<file path="src/rtl/mem_access_ctrl.sv">
// -----------------------------------------------------------------------------
// mem_access_ctrl
//
// Initiator side of the data-memory load/store path, placed between the CPU
// execute stage and the data-memory responder. It takes one request at a time,
// computes the effective address and checks alignment. It drives the responder
// handshake and extracts/extends sub-word load data. A byte or halfword store is
// done as read-modify-write: the word is read, the new lane is merged in, and the
// whole word is written back.
//
// Ports
//   clk, reset                 rising-edge clock, synchronous active-high reset
//   req_valid / req_ready      request handshake (req_ready high only in IDLE)
//   is_store, size, is_unsigned, base, offset, store_data, rd_addr
//                              request fields, latched on acceptance
//   wb_valid, wb_rd, wb_data   one-cycle load write-back
//   done, err                  one-cycle completion pulse (err with done)
//   mem_ld_en, mem_st_en       responder enables (never both high)
//   mem_addr, mem_wdata        responder word address / write word
//   mem_rdata, mem_ready       responder read word / completion
// -----------------------------------------------------------------------------
module mem_access_ctrl #(
   parameter int MEM_AW  = 10,   // word-address width (must be <= 29)
   parameter int TIMEOUT = 16    // wait cycles before aborting an access
) (
   input  logic        clk,
   input  logic        reset,
   input  logic        req_valid,
   output logic        req_ready,
   input  logic        is_store,
   input  logic [1:0]  size,
   input  logic        is_unsigned,
   input  logic [31:0] base,
   input  logic [15:0] offset,
   input  logic [31:0] store_data,
   input  logic [3:0]  rd_addr,
   output logic        wb_valid,
   output logic [3:0]  wb_rd,
   output logic [31:0] wb_data,
   output logic        done,
   output logic        err,
   output logic        mem_ld_en,
   output logic        mem_st_en,
   output logic [31:0] mem_addr,
   output logic [31:0] mem_wdata,
   input  logic [31:0] mem_rdata,
   input  logic        mem_ready
);

   localparam int CNT_W = $clog2(TIMEOUT + 1);
   localparam logic [CNT_W-1:0] CNT_LIMIT = CNT_W'(TIMEOUT - 1);

   localparam logic [1:0] SZ_BYTE = 2'b00;
   localparam logic [1:0] SZ_HALF = 2'b01;
   localparam logic [1:0] SZ_WORD = 2'b10;

   typedef enum logic [2:0] {
      IDLE,
      SETUP,
      LD_WAIT,
      ST_WAIT,
      RESP
   } state_t;

   state_t state_reg, state_next;

   // Latched request
   logic [MEM_AW+1:0] ea_reg;       // only the bits that reach the responder
   logic [1:0]        size_reg;
   logic              store_reg;
   logic              unsigned_reg;
   logic [31:0]       sdata_reg;
   logic [3:0]        rd_reg;
   logic              err_reg;

   logic [31:0]       wdata_reg;
   logic [31:0]       ld_data_reg;
   logic [CNT_W-1:0]  cnt_reg;

   logic [31:0]       ea_calc;
   logic              misalign;
   logic              timeout_hit;
   logic              in_wait;
   logic              cnt_at_limit;

   logic [7:0]        rd_byte;
   logic [15:0]       rd_half;
   logic [31:0]       ld_ext;
   logic [31:0]       merged;

   // Effective address wraps modulo 2^32. Bits above the word address are
   // discarded; the reduction below just keeps them out of lint's way.
   assign ea_calc = base + {{16{offset[15]}}, offset};

   logic unused_ea_hi;
   assign unused_ea_hi = ^ea_calc[31:MEM_AW+2];

   always_comb begin
      misalign = 1'b0;
      case (size)
         SZ_BYTE: misalign = 1'b0;
         SZ_HALF: misalign = ea_calc[0];
         SZ_WORD: misalign = (ea_calc[1:0] != 2'b00);
         default: misalign = 1'b1;     // size 11 is illegal
      endcase
   end

   assign in_wait      = (state_reg == LD_WAIT) || (state_reg == ST_WAIT);
   assign cnt_at_limit = (cnt_reg == CNT_LIMIT);

   // ---------------------------------------------------------------------------
   // Load extraction from the word currently presented by the responder
   // ---------------------------------------------------------------------------
   always_comb begin
      rd_byte = 8'h00;
      case (ea_reg[1:0])
         2'd0:    rd_byte = mem_rdata[7:0];
         2'd1:    rd_byte = mem_rdata[15:8];
         2'd2:    rd_byte = mem_rdata[23:16];
         default: rd_byte = mem_rdata[31:24];
      endcase
      rd_half = ea_reg[1] ? mem_rdata[31:16] : mem_rdata[15:0];

      ld_ext = mem_rdata;
      case (size_reg)
         SZ_BYTE: ld_ext = unsigned_reg ? {24'h0, rd_byte}
                                        : {{24{rd_byte[7]}}, rd_byte};
         SZ_HALF: ld_ext = unsigned_reg ? {16'h0, rd_half}
                                        : {{16{rd_half[15]}}, rd_half};
         default: ld_ext = mem_rdata;   // word: is_unsigned has no effect
      endcase
   end

   // ---------------------------------------------------------------------------
   // Read-modify-write merge, one byte lane per generate iteration. A byte
   // store hits exactly one lane; a half store hits the lane pair picked by
   // ea[1] and takes store_data byte 0 or 1 according to position in the pair.
   // ---------------------------------------------------------------------------
   genvar gi;
   generate
      for (gi = 0; gi < 4; gi++) begin : g_lane
         logic byte_hit;
         logic half_hit;
         assign byte_hit = (size_reg == SZ_BYTE) && (ea_reg[1:0] == 2'(gi));
         assign half_hit = (size_reg == SZ_HALF) && (ea_reg[1] == 1'(gi / 2));
         assign merged[8*gi+7 -: 8] =
            byte_hit ? sdata_reg[7:0] :
            half_hit ? sdata_reg[8*(gi%2)+7 -: 8] :
                       mem_rdata[8*gi+7 -: 8];
      end
   endgenerate

   // ---------------------------------------------------------------------------
   // FSM state register
   // ---------------------------------------------------------------------------
   always_ff @(posedge clk) begin
      if (reset) begin
         state_reg <= IDLE;
      end else begin
         state_reg <= state_next;
      end
   end

   // ---------------------------------------------------------------------------
   // FSM next state and outputs. Enables are pure state decodes, so they fall
   // in the cycle after mem_ready is sampled and can never overlap.
   // ---------------------------------------------------------------------------
   always_comb begin
      state_next  = state_reg;
      timeout_hit = 1'b0;
      req_ready   = 1'b0;
      done        = 1'b0;
      err         = 1'b0;
      wb_valid    = 1'b0;
      wb_rd       = 4'h0;
      wb_data     = 32'h0;
      mem_ld_en   = 1'b0;
      mem_st_en   = 1'b0;

      case (state_reg)
         IDLE: begin
            req_ready = 1'b1;
            if (req_valid) begin
               state_next = misalign ? RESP : SETUP;
            end
         end

         // Address is stable for one cycle before any enable rises.
         SETUP: begin
            if (store_reg && (size_reg == SZ_WORD)) begin
               state_next = ST_WAIT;
            end else begin
               state_next = LD_WAIT;
            end
         end

         LD_WAIT: begin
            mem_ld_en = 1'b1;
            if (mem_ready) begin
               state_next = store_reg ? ST_WAIT : RESP;
            end else if (cnt_at_limit) begin
               timeout_hit = 1'b1;
               state_next  = RESP;
            end
         end

         ST_WAIT: begin
            mem_st_en = 1'b1;
            if (mem_ready) begin
               state_next = RESP;
            end else if (cnt_at_limit) begin
               timeout_hit = 1'b1;
               state_next  = RESP;
            end
         end

         RESP: begin
            done       = 1'b1;
            err        = err_reg;
            state_next = IDLE;
            if (!store_reg && !err_reg) begin
               wb_valid = 1'b1;
               wb_rd    = rd_reg;
               wb_data  = ld_data_reg;
            end
         end

         default: state_next = IDLE;
      endcase
   end

   assign mem_addr  = {{(32-MEM_AW){1'b0}}, ea_reg[MEM_AW+1:2]};
   assign mem_wdata = wdata_reg;

   // ---------------------------------------------------------------------------
   // Datapath registers
   // ---------------------------------------------------------------------------
   always_ff @(posedge clk) begin
      if (reset) begin
         ea_reg       <= '0;
         size_reg     <= 2'b00;
         store_reg    <= 1'b0;
         unsigned_reg <= 1'b0;
         sdata_reg    <= 32'h0;
         rd_reg       <= 4'h0;
         err_reg      <= 1'b0;
         wdata_reg    <= 32'h0;
         ld_data_reg  <= 32'h0;
         cnt_reg      <= '0;
      end else begin
         if ((state_reg == IDLE) && req_valid) begin
            ea_reg       <= ea_calc[MEM_AW+1:0];
            size_reg     <= size;
            store_reg    <= is_store;
            unsigned_reg <= is_unsigned;
            sdata_reg    <= store_data;
            rd_reg       <= rd_addr;
            err_reg      <= misalign;
         end

         if ((state_reg == SETUP) && store_reg) begin
            wdata_reg <= sdata_reg;
         end

         if ((state_reg == LD_WAIT) && mem_ready) begin
            if (store_reg) begin
               wdata_reg <= merged;
            end else begin
               ld_data_reg <= ld_ext;
            end
         end

         if (timeout_hit) begin
            err_reg <= 1'b1;
         end

         // Restart on every entry into a wait state (including LD -> ST).
         if (in_wait && (state_next == state_reg)) begin
            cnt_reg <= cnt_reg + CNT_W'(1);
         end else begin
            cnt_reg <= '0;
         end
      end
   end

endmodule
</file>
<file path="config.mk">
export PLATFORM = ihp-sg13g2
export DESIGN_NAME = mem_access_ctrl
export DESIGN_NICKNAME = d
export VERILOG_FILES = /design/src/rtl/mem_access_ctrl.sv
export SDC_FILE = /design/constraint.sdc
export NUM_CORES = 1
export LEC_CHECK = 0
export BUFFER_PORTS_ARGS = -buffer_cell sg13g2_buf_2
export CAP_MARGIN = 10
export CORE_ASPECT_RATIO = 0.75
export CORE_MARGIN = 20
export CORE_UTILIZATION = 49
export DETAILED_ROUTE_END_ITERATION = 8
export PLACE_DENSITY_LB_ADDON = 0.3
export RECOVER_POWER = 25
export SETUP_SLACK_MARGIN = 0.1
export SLEW_MARGIN = 25
export SYNTH_ARGS = -nofsm -noshare
export SYNTH_HDL_FRONTEND = slang
export SYNTH_SLANG_ARGS = --single-unit
export TNS_END_PERCENT = 5
</file>
<file path="constraint.sdc">
create_clock -name clk -period 1.2 [get_ports clk]
set_input_delay 0.12 -clock clk [delete_from_list [all_inputs] [get_ports clk]]
set_output_delay 0.12 -clock clk [all_outputs]
set_load 0.01 [all_outputs]
</file>
; After elaboration in Yosys (flattened, before gate mapping)
; Cells that the tools add are included.
[word_totals]
reg_bits = 125
output_inout_bits = 106
[op_classes]
add_sub_neg = 2
n_mux = 41
reduce_logical = 24
bitwise = 3
eq_ne = 13
[ops]
columns = operator, n
row1 = two-way mux 32 bit, 7
row2 = two-way mux 8 bit, 8
row3 = one-hot mux 32 bit (2 select lines), 1
row4 = one-hot mux 8 bit (3 select lines), 1
row5 = two-way mux 3 bit, 6
row6 = two-way mux 16 bit, 1
row7 = two-way mux 1 bit, 13
row8 = adder 12 bit, 1
row9 = logical AND 1 bit, 12
row10 = one-hot mux 3 bit (4 select lines), 1
row11 = "equality test 2 bit, second input constant", 4
row12 = two-way mux 4 bit, 2
row13 = "equality test 2 x 1 -> 1 bit, second input constant", 3
row14 = "equality test 3 x 2 -> 1 bit, second input constant", 2
row15 = zero test 2 bit, 3
row16 = "adder 5 x 1 -> 5 bit, second input constant", 1
row17 = "equality test 5 x 4 -> 1 bit, second input constant", 1
row18 = nonzero test 2 bit, 2
row19 = OR reduction 2 bit, 2
row20 = "equality test 3 x 1 -> 1 bit, second input constant", 1
row21 = equality test 3 bit, 1
row22 = "equality test 3 bit, second input constant", 1
row23 = zero test 3 bit, 1
row24 = inverter 1 bit, 3
row25 = other kinds (4), 5

; Logic depth before layout (Yosys ltp)
; Gate-level depths: netlist of the first run.
[logic_depth]
word_depth = 10
ltp_mapped = 9

; Worst setup path after synthesis of the first run
; No wires, ideal clock.
[synth_path]
path_kind = register to register
start = register state_reg[1]
end = register wdata_reg[6] (netlist: mem_wdata[6])
stages_incl_launch_ff = 10
setup_ns = 0.129
slack_ns = -0.079
path_buffers = 2
synth_period_minus_slack_ns = 1.279
t_required_ns = 1.071
arrival_ns = 1.149
cell_sequence = dfrbpq_1 > nand2b_1 > nor2_1 > nand3_1 > buf_2 > a21o_1 > buf_2 > mux2_1 > nor2_1 > nor3_1
[synth_between]
elab_chain_cells = 5
elab_cells_between_ends = 7
cone_classes = 2 x eq/ne / 3 x mux / 2 x reduce/logical
[synth_lines]
columns = item, line_no
row1 = from (decl), 65  ; state_t state_reg, state_next;
row2 = from (signal assigned), 160  ; state_reg <= state_next;
row3 = equality test 3 x 1 -> 1 bit, 261  ; if ((state_reg == SETUP) && store_reg) begin
row4 = logical AND 1 bit, 261
row5 = two-way mux 32 bit, 261
row6 = two-way mux 32 bit, 266  ; if (store_reg) begin
row7 = two-way mux 32 bit (*), 265  ; if ((state_reg == LD_WAIT) && mem_ready) begin
row8 = to (signal assigned), 262  ; wdata_reg <= sdata_reg;
row9 = to (signal assigned), 267  ; wdata_reg <= merged;
row10 = to (decl), 76  ; logic [31:0] wdata_reg;
; Every way passes the cells marked *; elsewhere a longest branch is shown, timed or not.
; A chain may end at the register's enable or synchronous reset.

; Final worst setup path of the first run
[layout_path]
start = register state_reg[0]
end = output port wb_data[7]
[layout_between]
elab_chain_cells = 2
[layout_lines]
columns = item, line_no
row1 = equality test 3 bit, 180  ; case (state_reg)
row2 = two-way mux 32 bit, 180
row3 = to (decl), 39  ; output logic [31:0] wb_data,
; Every way passes these cells.

==> results of run 1 <==
==> worst min-delay path: stages <==
cell and delay (ns):
buf_2 0.08, a22oi_1 0.08, a221oi_1 0.07
==> Yosys cell counts, types with 18 or more instances <==
cell / instances
nand2_1: 139
dfrbpq_1: 125
a21oi_1: 85
buf_1: 84
nor2_1: 75
mux2_1: 51
and2_1: 46
a221oi_1: 43
inv_1: 39
a22oi_1: 35
nor3_1: 24
o21ai_1: 20
xnor2_1: 18
==> routing by layer <==
layer,global-route usage,vias to the layer above
Metal5,0,-
Metal3,0.187,190
Metal4,0.00165,0
Metal2,0.268,3330
Metal1,-,3882
==> power groups by stage <==
stage | combinational (mW) | clock, mW | sequential (mW)
5_1_grt | 1.56 | 5.80 | 5.99
3_3_place_gp | 1.18 | 0 | 6.01
3_5_place_dp | 1.21 | 0 | 6.02
2_1_floorplan | 0.748 | 0 | 5.98
6_report | 1.43 | 5.53 | 5.98
4_1_cts | 1.37 | 5.57 | 5.98
==> through the flow <==
stage               utilization  power [mW]
finish                    0.731        12.9
global route              0.731        13.3
CTS                       0.726        12.9
detailed placement        0.625        7.22
global placement          0.625        7.20
floorplan                     -        6.73
==> worst max-delay path by stage <==
stage	from	to	slack, ns
6_report	state_reg[0]$_SDFF_PP0_	wb_data[7]	-0.21
5_1_grt	state_reg[2]$_SDFF_PP0_	wb_data[7]	-0.30
4_1_cts	state_reg[2]$_SDFF_PP0_	wb_data[10]	-0.20
3_5_place_dp	base[4]	ea_reg[11]$_SDFFE_PP0P_	-0.17
3_3_place_gp	base[4]	ea_reg[9]$_SDFFE_PP0P_	-0.08
2_1_floorplan	base[0]	ea_reg[8]$_SDFFE_PP0P_	-0.008
==> placed cells by master, fill, tap and decap left out, drive strengths merged, types with 3 or more instances in the layout <==
| cell type | instances |
|---|---|
| a221oi | 43 |
| xnor2 | 18 |
| inv | 42 |
| dfrbpq | 125 |
| nor2b | 15 |
| xor2 | 8 |
| nor4 | 3 |
| buf | 397 |
| nand2 | 139 |
| tiehi | 125 |
| o21ai | 20 |
| nor3 | 24 |
| a21oi | 87 |
| tielo | 22 |
| nor2 | 77 |
| nand3 | 5 |
| mux2 | 51 |
| a21o | 13 |
| a22oi | 35 |
| dlygate4sd3 | 51 |
| or2 | 3 |
| nand2b | 5 |
| nand3b | 4 |
| and2 | 46 |
==> logic make-up (layout without fill, tap and decap cells) <==
| logic type | Yosys count | in the layout | share of synthesized area |
|---|---|---|---|
| DFF | 125 | 125 | 0.460 |
| xor gates and xnor gates | 26 | 26 | 0.0284 |
| muxes | 51 | 51 | 0.0696 |
| AOI/OAI and AO/OA | 198 | 198 | 0.162 |
| and+or+nand+nor | 324 | 324 | 0.194 |
| other | 2 | 147 | 0.00109 |
| buffers and inverters | 143 | 490 | 0.0847 |
==> layout make-up <==
| class | count | area share |
|---|---|---|
| clock buffers | 50 | 0.0778 |
| repair buffers | 398 | 0.226 |
| inverters | 39 | 0.0110 |
| multi-input cells | 599 | 0.314 |
| clock inverters | 3 | 0.000840 |
| flip-flops and latches | 125 | 0.316 |
| tie cells | 147 | 0.0549 |
==> what timing repair did <==
action,in CTS,in global routing
endpoints found under the hold margin,52,2
endpoints found under the setup margin,163,167
setup buffers,5,0
resized for setup,52,15
pin swaps,33,29
hold buffers,49,2
==> flow_summary_export.csv, run 1 <==
group,metric,value,unit
setup_path,worst-path-buf-inv,4,
clocking,htree_levels,5,
synth,yosys_warnings,1,
synth,synth.top_cell.area_share,0.460,
outcome,violations,"max-fanout violations, negative setup slack",
synth,syn-cell-area,13300,sq um
power_and_ir_drop,seq_power_share,0.462,
place,placed_area,16600,sq um
drt,post-route-drc-count,0,
setup_path,worstPathArrival,1.29,ns
finish,drive_gt1_frac,0.227,
setup_path,cp-end-kind,"primary output",
drt,wl_metal2,18.7,mm
synth,ys.flop_type,"dfrbpq_1",
timing,fmax,710,MHz
finish,num-fill-cells,1184,
timing,clock_skew,0.00859,ns
floorplan,die_area,42100,sq um
clocking,clk_latency,0.37,ns
setup_path,path_delay_family,"buffers and inverters",
power_and_ir_drop,p_leak,610,nW
floorplan,ios,230,
floorplan,num_rows,37,
clocking,clockRootBuffer,"buf_8",
timing,hold_violations,0,
place,dp_hpwl,27.8,mm
synth,yosysSeqAreaShare,0.460,
grt,grt_pass1_wl,54.1,mm
synth,ys_seq_elements,125,
timing,min_period,1.41,ns
clocking,cts_buffers,49,
drt,drt_iter0_drc,419,
clocking,path_clk_slew,0.02,ns
timing,worstMarginPinSlew,0.370,ns
drt,final_antenna_net_count,0,
power_and_ir_drop,switching_share,0.185,
floorplan,start_util,0.500,
place,routabilityCongestion,0.537,
finish,nNetsFinal,1483,
floorplan,core_area,26600,sq um
power_and_ir_drop,ir_drop,0.0165,V
timing,fin_setup_tns,-14.95,ns
setup_path,r2r_cells,9,
hold_path,worst_hold_startpoint,"mem_rdata[14]",
place,portBuffers,183,
setup_path,crit_slowest_cell,"dfrbpq_2",
finish,multiInputGateArea,6110,sq um
drt,viasPerCell,5.44,
setup_path,reg2reg_from,"state_reg[2]$_SDFF_PP0_",
grt,antenna_found_initial,0,
finish,fin_area,19400,sq um
timing,drv_fanout,1,
drt,wire_per_inst,26.5,microns
finish,antenna_cells,0,
finish,area_growth,46.1,%
floorplan,die_w,230,microns
floorplan,die_y,183,microns
outcome,status,"finished with violations",
drt,first_pass_iters,4,
hold_path,worst_hold_path.num_cells,3,
power_and_ir_drop,cellPowerDensity,666,nW/um^2
synth,synth_area_per_cell,15.3,sq um
hold_path,whs_endpoint,"ld_data_reg[6]$_SDFFE_PP0P_",
drt,top_layer,"Metal4",
setup_path,setup.worst_path.start_class,"register",
drt,wl,36.1,mm
hold_path,hold_path_class,"in2reg",
synth,yosysTopAreaCell,"dfrbpq_1",
grt,grt_pass1_vias,7714,
timing,fin_ws,-0.209,ns
drt,wl_metal4,1.10,mm
setup_path,crit_type,"reg2out",
power_and_ir_drop,p_int,10.6,mW
timing,setup_viol_count_final,130,
setup_path,max_stage_delay,0.20,ns
finish,instances_no_fill,1361,
setup_path,reg2reg_slack,-0.15,ns
drt,via_count,7402,
grt,overflow,0,
place,place_inst,1252,
clocking,numClockSinks,125,
setup_path,required,1.08,ns
setup_path,timing.rr.end,"err_reg$_SDFFE_PP0P_",
timing,rsz0062_at_grt,"true",
clocking,tritoncts,"done",
finish,regArea,6130,sq um
setup_path,path_max_fanout,8,
power_and_ir_drop,clkPwrFrac,0.428,
grt,grt_start_max_net_pins,17,
timing,finalCritPeriodShare,1.17,
synth,netlist_instances,869,
place,pre_cts_slack,-0.166,ns
drt,wl_metal3,16.3,mm
grt,grtUsageTotal,0.112,
power_and_ir_drop,power.switching,2.39,mW
floorplan,tapCellCount,0,
synth,synth_cell_types,31,
synth,netlist_top_cells_area,"dfrbpq_1 46%, nand2_1 7.6%, mux2_1 7.0%",
timing,drv_slew,0,
timing,slew_headroom,0.852,
setup_path,cp_num_cells,7,
timing,fin_hold_ws,0.0282,ns
clocking,clk_path_buf_depth,3,
power_and_ir_drop,combPwrFrac,0.110,
setup_path,cp_cell_sequence,"buf_2 > nor3_2 > and2_2 > buf_8 > buf_8 > and2_1 > buf_2",
run,maxCapViolCount,0,
No activity file was read; power rests on OpenSTA's default activity.
==> inputs of run 2 (changes only) <==
--- a/config.mk
+++ b/config.mk
@@ -5,11 +5,12 @@
 export SDC_FILE = /design/constraint.sdc
 export NUM_CORES = 1
 export LEC_CHECK = 0
+export ABC_AREA = 1
 export BUFFER_PORTS_ARGS = -buffer_cell sg13g2_buf_2
 export CAP_MARGIN = 10
 export CORE_ASPECT_RATIO = 0.75
 export CORE_MARGIN = 20
-export CORE_UTILIZATION = 49
+export CORE_UTILIZATION = 48
 export DETAILED_ROUTE_END_ITERATION = 8
 export PLACE_DENSITY_LB_ADDON = 0.3
 export RECOVER_POWER = 25
==> constraint.sdc (replaced) <==
create_clock -name clk -period 1.2 [get_ports clk]
set_input_delay 0.06 -clock clk [delete_from_list [all_inputs] [get_ports clk]]
set_output_delay 0.06 -clock clk [all_outputs]
set_load 0.01 [all_outputs]
==> flow_summary_export.csv, run 2 <==
group,metric,value,unit
grt,antenna_found_initial,0,
grt,grt_start_max_net_pins,17,
power_and_ir_drop,totalPowerFinal,13.1,mW
floorplan,die_y,180,microns
setup_path,timing.rr.end,"mem_wdata[7]$_SDFF_PP0_",
timing,fin_ws,-0.0957,ns
synth,synth_area_per_cell,14.5,sq um
grt,overflow,0,
synth,synth_mux_area_frac,0.0116,
outcome,violations,"max-fanout violations, negative setup slack",
finish,layout_commonest_cell,"buf_2",
synth,synth-compound-area-share,0.218,
synth,yosys.area_share.xor_xnor,0.0162,
timing,drv_fanout,1,
synth,synth_comb_area_leader,"compound AO/OA/AOI/OAI gates",
drt,drt_iter0_drc,418,
setup_path,cp_cell_sequence,"buf_2 > nor2_2 > nand2_2 > nor2_2 > inv_2 > buf_8 > buf_16 > nor2b_2 > buf_2",
setup_path,path_delay_family,"buffers and inverters",
synth,synthSimpleGateAreaFrac,0.165,
setup_path,endpoint,"wb_data[2]",
drt,wire_per_inst,26.2,microns
drt,wl_metal3,15.4,mm
timing,hold_violations,0,
synth,syn-cell-area,12500,sq um
setup_path,worstPathArrival,1.24,ns
timing,setup_viol_count_final,57,
floorplan,tapCellCount,0,
clocking,path_clk_slew,0.02,ns
hold_path,hold_path_class,"in2reg",
place,routabilityCongestion,0.557,
place,portBuffers,183,
drt,wl,35.7,mm
timing,rsz0062_at_grt,"true",
timing,finalCritPeriodShare,1.08,
setup_path,crit_slowest_cell,"dfrbpq_2",
floorplan,die_w,226,microns
drt,via_count,7484,
synth,netlist_instances,865,
power_and_ir_drop,cellPowerDensity,681,nW/um^2
synth,synth.top_cell.area_share,0.490,
floorplan,num_rows,36,
setup_path,startpoint,"state_reg[1]$_SDFF_PP0_",
timing,fmax,772,MHz
drt,first_pass_iters,5,
timing,slew_headroom,0.921,
floorplan,die_area,40700,sq um
setup_path,setup.worst_path.start_class,"register",
run,maxCapViolCount,0,
timing,clock_skew,0.0126,ns
synth,yosysSeqAreaShare,0.490,
setup_path,worst-path-buf-inv,5,
grt,grt_pass1_vias,7538,
synth,yosysMostFrequentCell,"nand2_1",
finish,nNetsFinal,1484,
place,placed_area,15700,sq um
finish,antenna_cells,0,
timing,drv_slew,0,
floorplan,start_util,0.494,
setup_path,reg2reg_from,"state_reg[1]$_SDFF_PP0_",
clocking,clk_latency,0.38,ns
clocking,numClockSinks,125,
drt,post-route-drc-count,0,
floorplan,ios,230,
synth,ys_seq_elements,125,
synth,synth_cell_types,29,
finish,drive_gt1_frac,0.269,
finish,fin_area,19200,sq um
power_and_ir_drop,p_leak,558,nW
setup_path,r2r_cells,11,
finish,final_cell_mix,"185 x buf_2, 125 x tiehi, 120 x dfrbpq_1, 116 x nand2_1, 101 x a21oi_1",
synth,ys.flop_type,"dfrbpq_1",
grt,grt_pass1_wl,52.9,mm
setup_path,path_max_fanout,8,
outcome,status,"finished with violations",
setup_path,cp_num_cells,9,
drt,wl_metal2,18.4,mm
finish,num-fill-cells,1079,
clocking,htree_levels,5,
timing,min_period,1.30,ns
grt,grtUsageTotal,0.115,
drt,final_antenna_net_count,0,
floorplan,core_area,25300,sq um
power_and_ir_drop,ir_drop,0.0125,V
setup_path,max_stage_delay,0.18,ns
synth,yosys_warnings,1,
synth,yosysTopAreaCell,"dfrbpq_1",
setup_path,cp-end-kind,"primary output",
timing,worstMarginPinSlew,0.198,ns
clocking,clk_path_buf_depth,3,
drt,viasPerCell,5.49,
setup_path,crit_type,"reg2out",
clocking,clockRootBuffer,"buf_8",
synth,netlist_top_cells_area,"dfrbpq_1 49%, a21oi_1 8.1%, nand2_1 7.3%",
drt,wl_metal4,1.92,mm
place,dp_hpwl,26.5,mm
setup_path,reg2reg_slack,-0.07,ns
clocking,cts_buffers,49,
finish,area_growth,53.3,%
setup_path,required,1.14,ns
synth,synthTopCellsByCount,"126 x nand2_1, 125 x dfrbpq_1, 112 x a21oi_1",
clocking,tritoncts,"done",
run 2: changes by cell type in the layout (fill, tap and decap cells not counted), moves of 24 or more:
cell	previous run	this run
o21ai_1	20	84
nand2_2	0	24
buf_1	113	83
nor2_1	72	37
mux2_1	51	8
and2_1	43	1
inv_1	41	92
run 2: per-stage QoR:
step | setup TNS (ns) | util | worst slack, ns | std cells | hold slack (ns)
after floorplan | 0 | - | 0.0752 | 1010 | 0.180
after global placement | -0.0699 | 0.620 | -0.0359 | 1226 | 0.245
after detailed placement | -0.330 | 0.620 | -0.0690 | 1226 | 0.250
after CTS | -2.55 | 0.751 | -0.0820 | 1361 | 0.0139
after global routing | -11.42 | 0.757 | -0.191 | 1362 | 0.0224
final | -2.60 | 0.757 | -0.0957 | 1362 | 0.0221
run 2: layout make-up:
cell class,instances,area [sq um],share of cell area
flip-flops and latches,125,6130,0.320
multi-input cells,552,5360,0.279
repair buffers,384,4500,0.235
clock buffers,50,1510,0.0788
tie cells,147,1070,0.0556
inverters,101,590,0.0308
clock inverters,3,16.3,0.000852
run 2: repair_timing:
action,CTS,global route
setup buffers,8,1
hold buffers,74,0
pin swaps,27,23
endpoints found under the hold margin,86,0
resized for setup,84,40
setup endpoints to repair,150,165
run 2: where the power goes:
group | total (mW) | switching, mW | internal [mW]
clock network | 5.55 | 1.59 | 3.96
registers | 6.04 | 0.0917 | 5.94
logic | 1.47 | 0.819 | 0.652
total | 13.1 | 2.50 | 10.6
run 2: worst min-delay path, cell delays in order:
cell and delay (ns):
buf_2 0.06, xor2_1 0.06, inv_1 0.05, a21oi_1 0.05, nor2_2 0.06, nor2_2 0.03
run 2: worst min path at each step:
stage	from	endpoint	slack, ns	cells after the start
CTS	base[3]	ea_reg[3]$_SDFFE_PP0P_	0.01	4
detailed placement	reset	err_reg$_SDFFE_PP0P_	0.25	2
finish	base[10]	ea_reg[10]$_SDFFE_PP0P_	0.02	6
global route	base[3]	ea_reg[3]$_SDFFE_PP0P_	0.02	4
global placement	reset	err_reg$_SDFFE_PP0P_	0.25	2
floorplan	mem_rdata[23]	ld_data_reg[23]$_SDFFE_PP0P_	0.18	2
run 2: cell families (layout without fill, tap and decap cells):
group / count (synthesis) / after routing
DFF: 125 / 125
AOI/OAI and AO/OA: 270 / 270
and+or+nand+nor: 260 / 260
muxes: 8 / 8
xor gates and xnor gates: 14 / 14
other: 2 / 147
buffers and inverters: 186 / 538
run 2: per-layer routing:
metal	vias to the layer above	global-route usage	part of all wire
Metal1	3835	-	-
Metal2	3366	0.289	0.51
Metal5	-	0	0.00011
Metal3	279	0.177	0.43
Metal4	4	0.00848	0.054
==> inputs of run 3 (changes only) <==
--- a/config.mk
+++ b/config.mk
@@ -10,7 +10,7 @@
 export CAP_MARGIN = 10
 export CORE_ASPECT_RATIO = 0.75
 export CORE_MARGIN = 20
-export CORE_UTILIZATION = 48
+export CORE_UTILIZATION = 50
 export DETAILED_ROUTE_END_ITERATION = 8
 export PLACE_DENSITY_LB_ADDON = 0.3
 export RECOVER_POWER = 25
==> constraint.sdc (replaced) <==
create_clock -name clk -period 1.62 [get_ports clk]
set_input_delay 0.081 -clock clk [delete_from_list [all_inputs] [get_ports clk]]
set_output_delay 0.081 -clock clk [all_outputs]
set_load 0.01 [all_outputs]
==> flow_summary_export.csv, run 3 (same netlist as run 2, synthesis figures left out) <==
group,metric,value,unit
timing,fin_ws,0.189,ns
setup_path,reg2reg_slack,0.19,ns
grt,antenna_found_initial,0,
grt,grt_pass1_wl,50.4,mm
finish,layout_commonest_cell,"buf_2",
clocking,numClockSinks,125,
timing,drv_fanout,1,
clocking,clockRootBuffer,"buf_8",
floorplan,start_util,0.518,
timing,fmax,699,MHz
setup_path,cp-end-kind,"register",
finish,fin_area,17700,sq um
setup_path,path_max_fanout,8,
timing,clock_skew,0.0128,ns
setup_path,required,1.82,ns
timing,hold_violations,0,
drt,wire_per_inst,25.8,microns
timing,rsz0062_at_grt,"true",
finish,nNetsFinal,1438,
power_and_ir_drop,ir_drop,0.0133,V
clocking,clk_path_buf_depth,3,
floorplan,ios,230,
grt,grtUsageTotal,0.113,
finish,final_cell_mix,"142 x buf_2, 128 x buf_1, 125 x nand2_1, 125 x dfrbpq_1, 125 x tiehi",
finish,area_growth,41.9,%
outcome,status,"finished with violations",
grt,overflow,0,
clocking,tritoncts,"done",
clocking,path_clk_slew,0.02,ns
drt,final_antenna_net_count,0,
run,maxCapViolCount,0,
floorplan,num_rows,35,
timing,worstMarginPinSlew,0.323,ns
place,routabilityCongestion,0.527,
drt,first_pass_iters,5,
place,portBuffers,183,
hold_path,hold_path_class,"in2reg",
outcome,violations,"max-fanout violations",
timing,setup_viol_count_final,0,
floorplan,die_area,39400,sq um
drt,viasPerCell,5.40,
drt,wl,33.9,mm
setup_path,crit_type,"reg2reg",
timing,min_period,1.43,ns
floorplan,die_w,223,microns
finish,num-fill-cells,1126,
floorplan,tapCellCount,0,
drt,via_count,7102,
place,pre_cts_slack,0.148,ns
grt,grt_start_max_net_pins,17,
drt,post-route-drc-count,0,
timing,slew_headroom,0.871,
timing,finalCritPeriodShare,0.883,
floorplan,core_area,24100,sq um
clocking,cts_buffers,49,
timing,fin_setup_tns,0,ns
grt,grt_pass1_vias,7240,
drt,drt_iter0_drc,361,
floorplan,die_y,177,microns
clocking,htree_levels,5,
power_and_ir_drop,cellPowerDensity,535,nW/um^2
place,placed_area,15200,sq um
finish,postLayoutCoreUtil,0.735,
setup_path,worstPathArrival,1.63,ns
clocking,clk_latency,0.37,ns
drt,wl_metal4,1.24,mm
finish,antenna_cells,0,
place,dp_hpwl,25.7,mm
drt,wl_metal3,15.4,mm
drt,wl_metal2,17.1,mm
power_and_ir_drop,p_leak,525,nW
setup_path,setup.worst_path.start_class,"register",
finish,drive_gt1_frac,0.168,
timing,drv_slew,0,
[run 3: changes by cell type in the layout (fill, tap and decap cells not counted), sizes merged]
cell,before,now
buf,360,320
dlygate4sd3,74,67
[run 3: final timing paths]
path	depth (start not counted)	start	endpoint
worst min register to register	1	cnt_reg[0]$_SDFF_PP0_	cnt_reg[0]$_SDFF_PP0_
worst max-delay path	6	state_reg[2]$_SDFF_PP0_	ld_data_reg[14]$_SDFFE_PP0P_
worst min-delay path	4	mem_ready	err_reg$_SDFFE_PP0P_
worst max register to register	6	state_reg[2]$_SDFF_PP0_	ld_data_reg[14]$_SDFFE_PP0P_
[run 3: critical path: stages (launching register included)]
cell      delay [ns]
dfrbpq_1        0.20
nand2b_2        0.16
nor2_1          0.12
nand3_1         0.20
buf_1           0.19
buf_1           0.17
a221oi_1        0.21
[run 3: metal layers]
layer | vias to the layer above | track usage | part of all wire
Metal1 | 3730 | - | -
Metal2 | 3132 | 0.268 | 0.51
Metal3 | 229 | 0.189 | 0.46
Metal4 | 11 | 0.000784 | 0.037
Metal5 | - | 0 | 0.0017
[run 3: stage by stage]
step                      total power [mW]  std cells  hold WS (ns)
after detailed placement              5.31       1193         0.268
after floorplan                       5.00       1010         0.201
after global placement                5.29       1193         0.256
after CTS                             9.49       1312       0.00461
after global routing                  9.77       1315       0.00434
final                                 9.50       1315        0.0157
[run 3: where the power goes]
group	switching, mW	total (mW)	internal (mW)
clock network	1.17	4.09	2.93
logic	0.569	0.942	0.373
registers	0.0660	4.47	4.40
[run 3: area by class of cell]
| cell class | count | area [sq um] | area share |
|---|---|---|---|
| timing repair buffer | 338 | 3330 | 0.187 |
| inverter | 101 | 564 | 0.0318 |
| tie | 147 | 1070 | 0.0601 |
| multi-input combinational | 552 | 5150 | 0.290 |
| clock buffer | 49 | 1500 | 0.0847 |
| clock inverter | 3 | 16.3 | 0.000920 |
| sequential | 125 | 6120 | 0.345 |
[run 3: what timing repair did]
item,CTS,global route
setup buffers,0,3
hold buffers,67,0
resized for setup,2,4
hold endpoints to repair,74,0
setup endpoints to repair,7,71
pin swaps,0,2
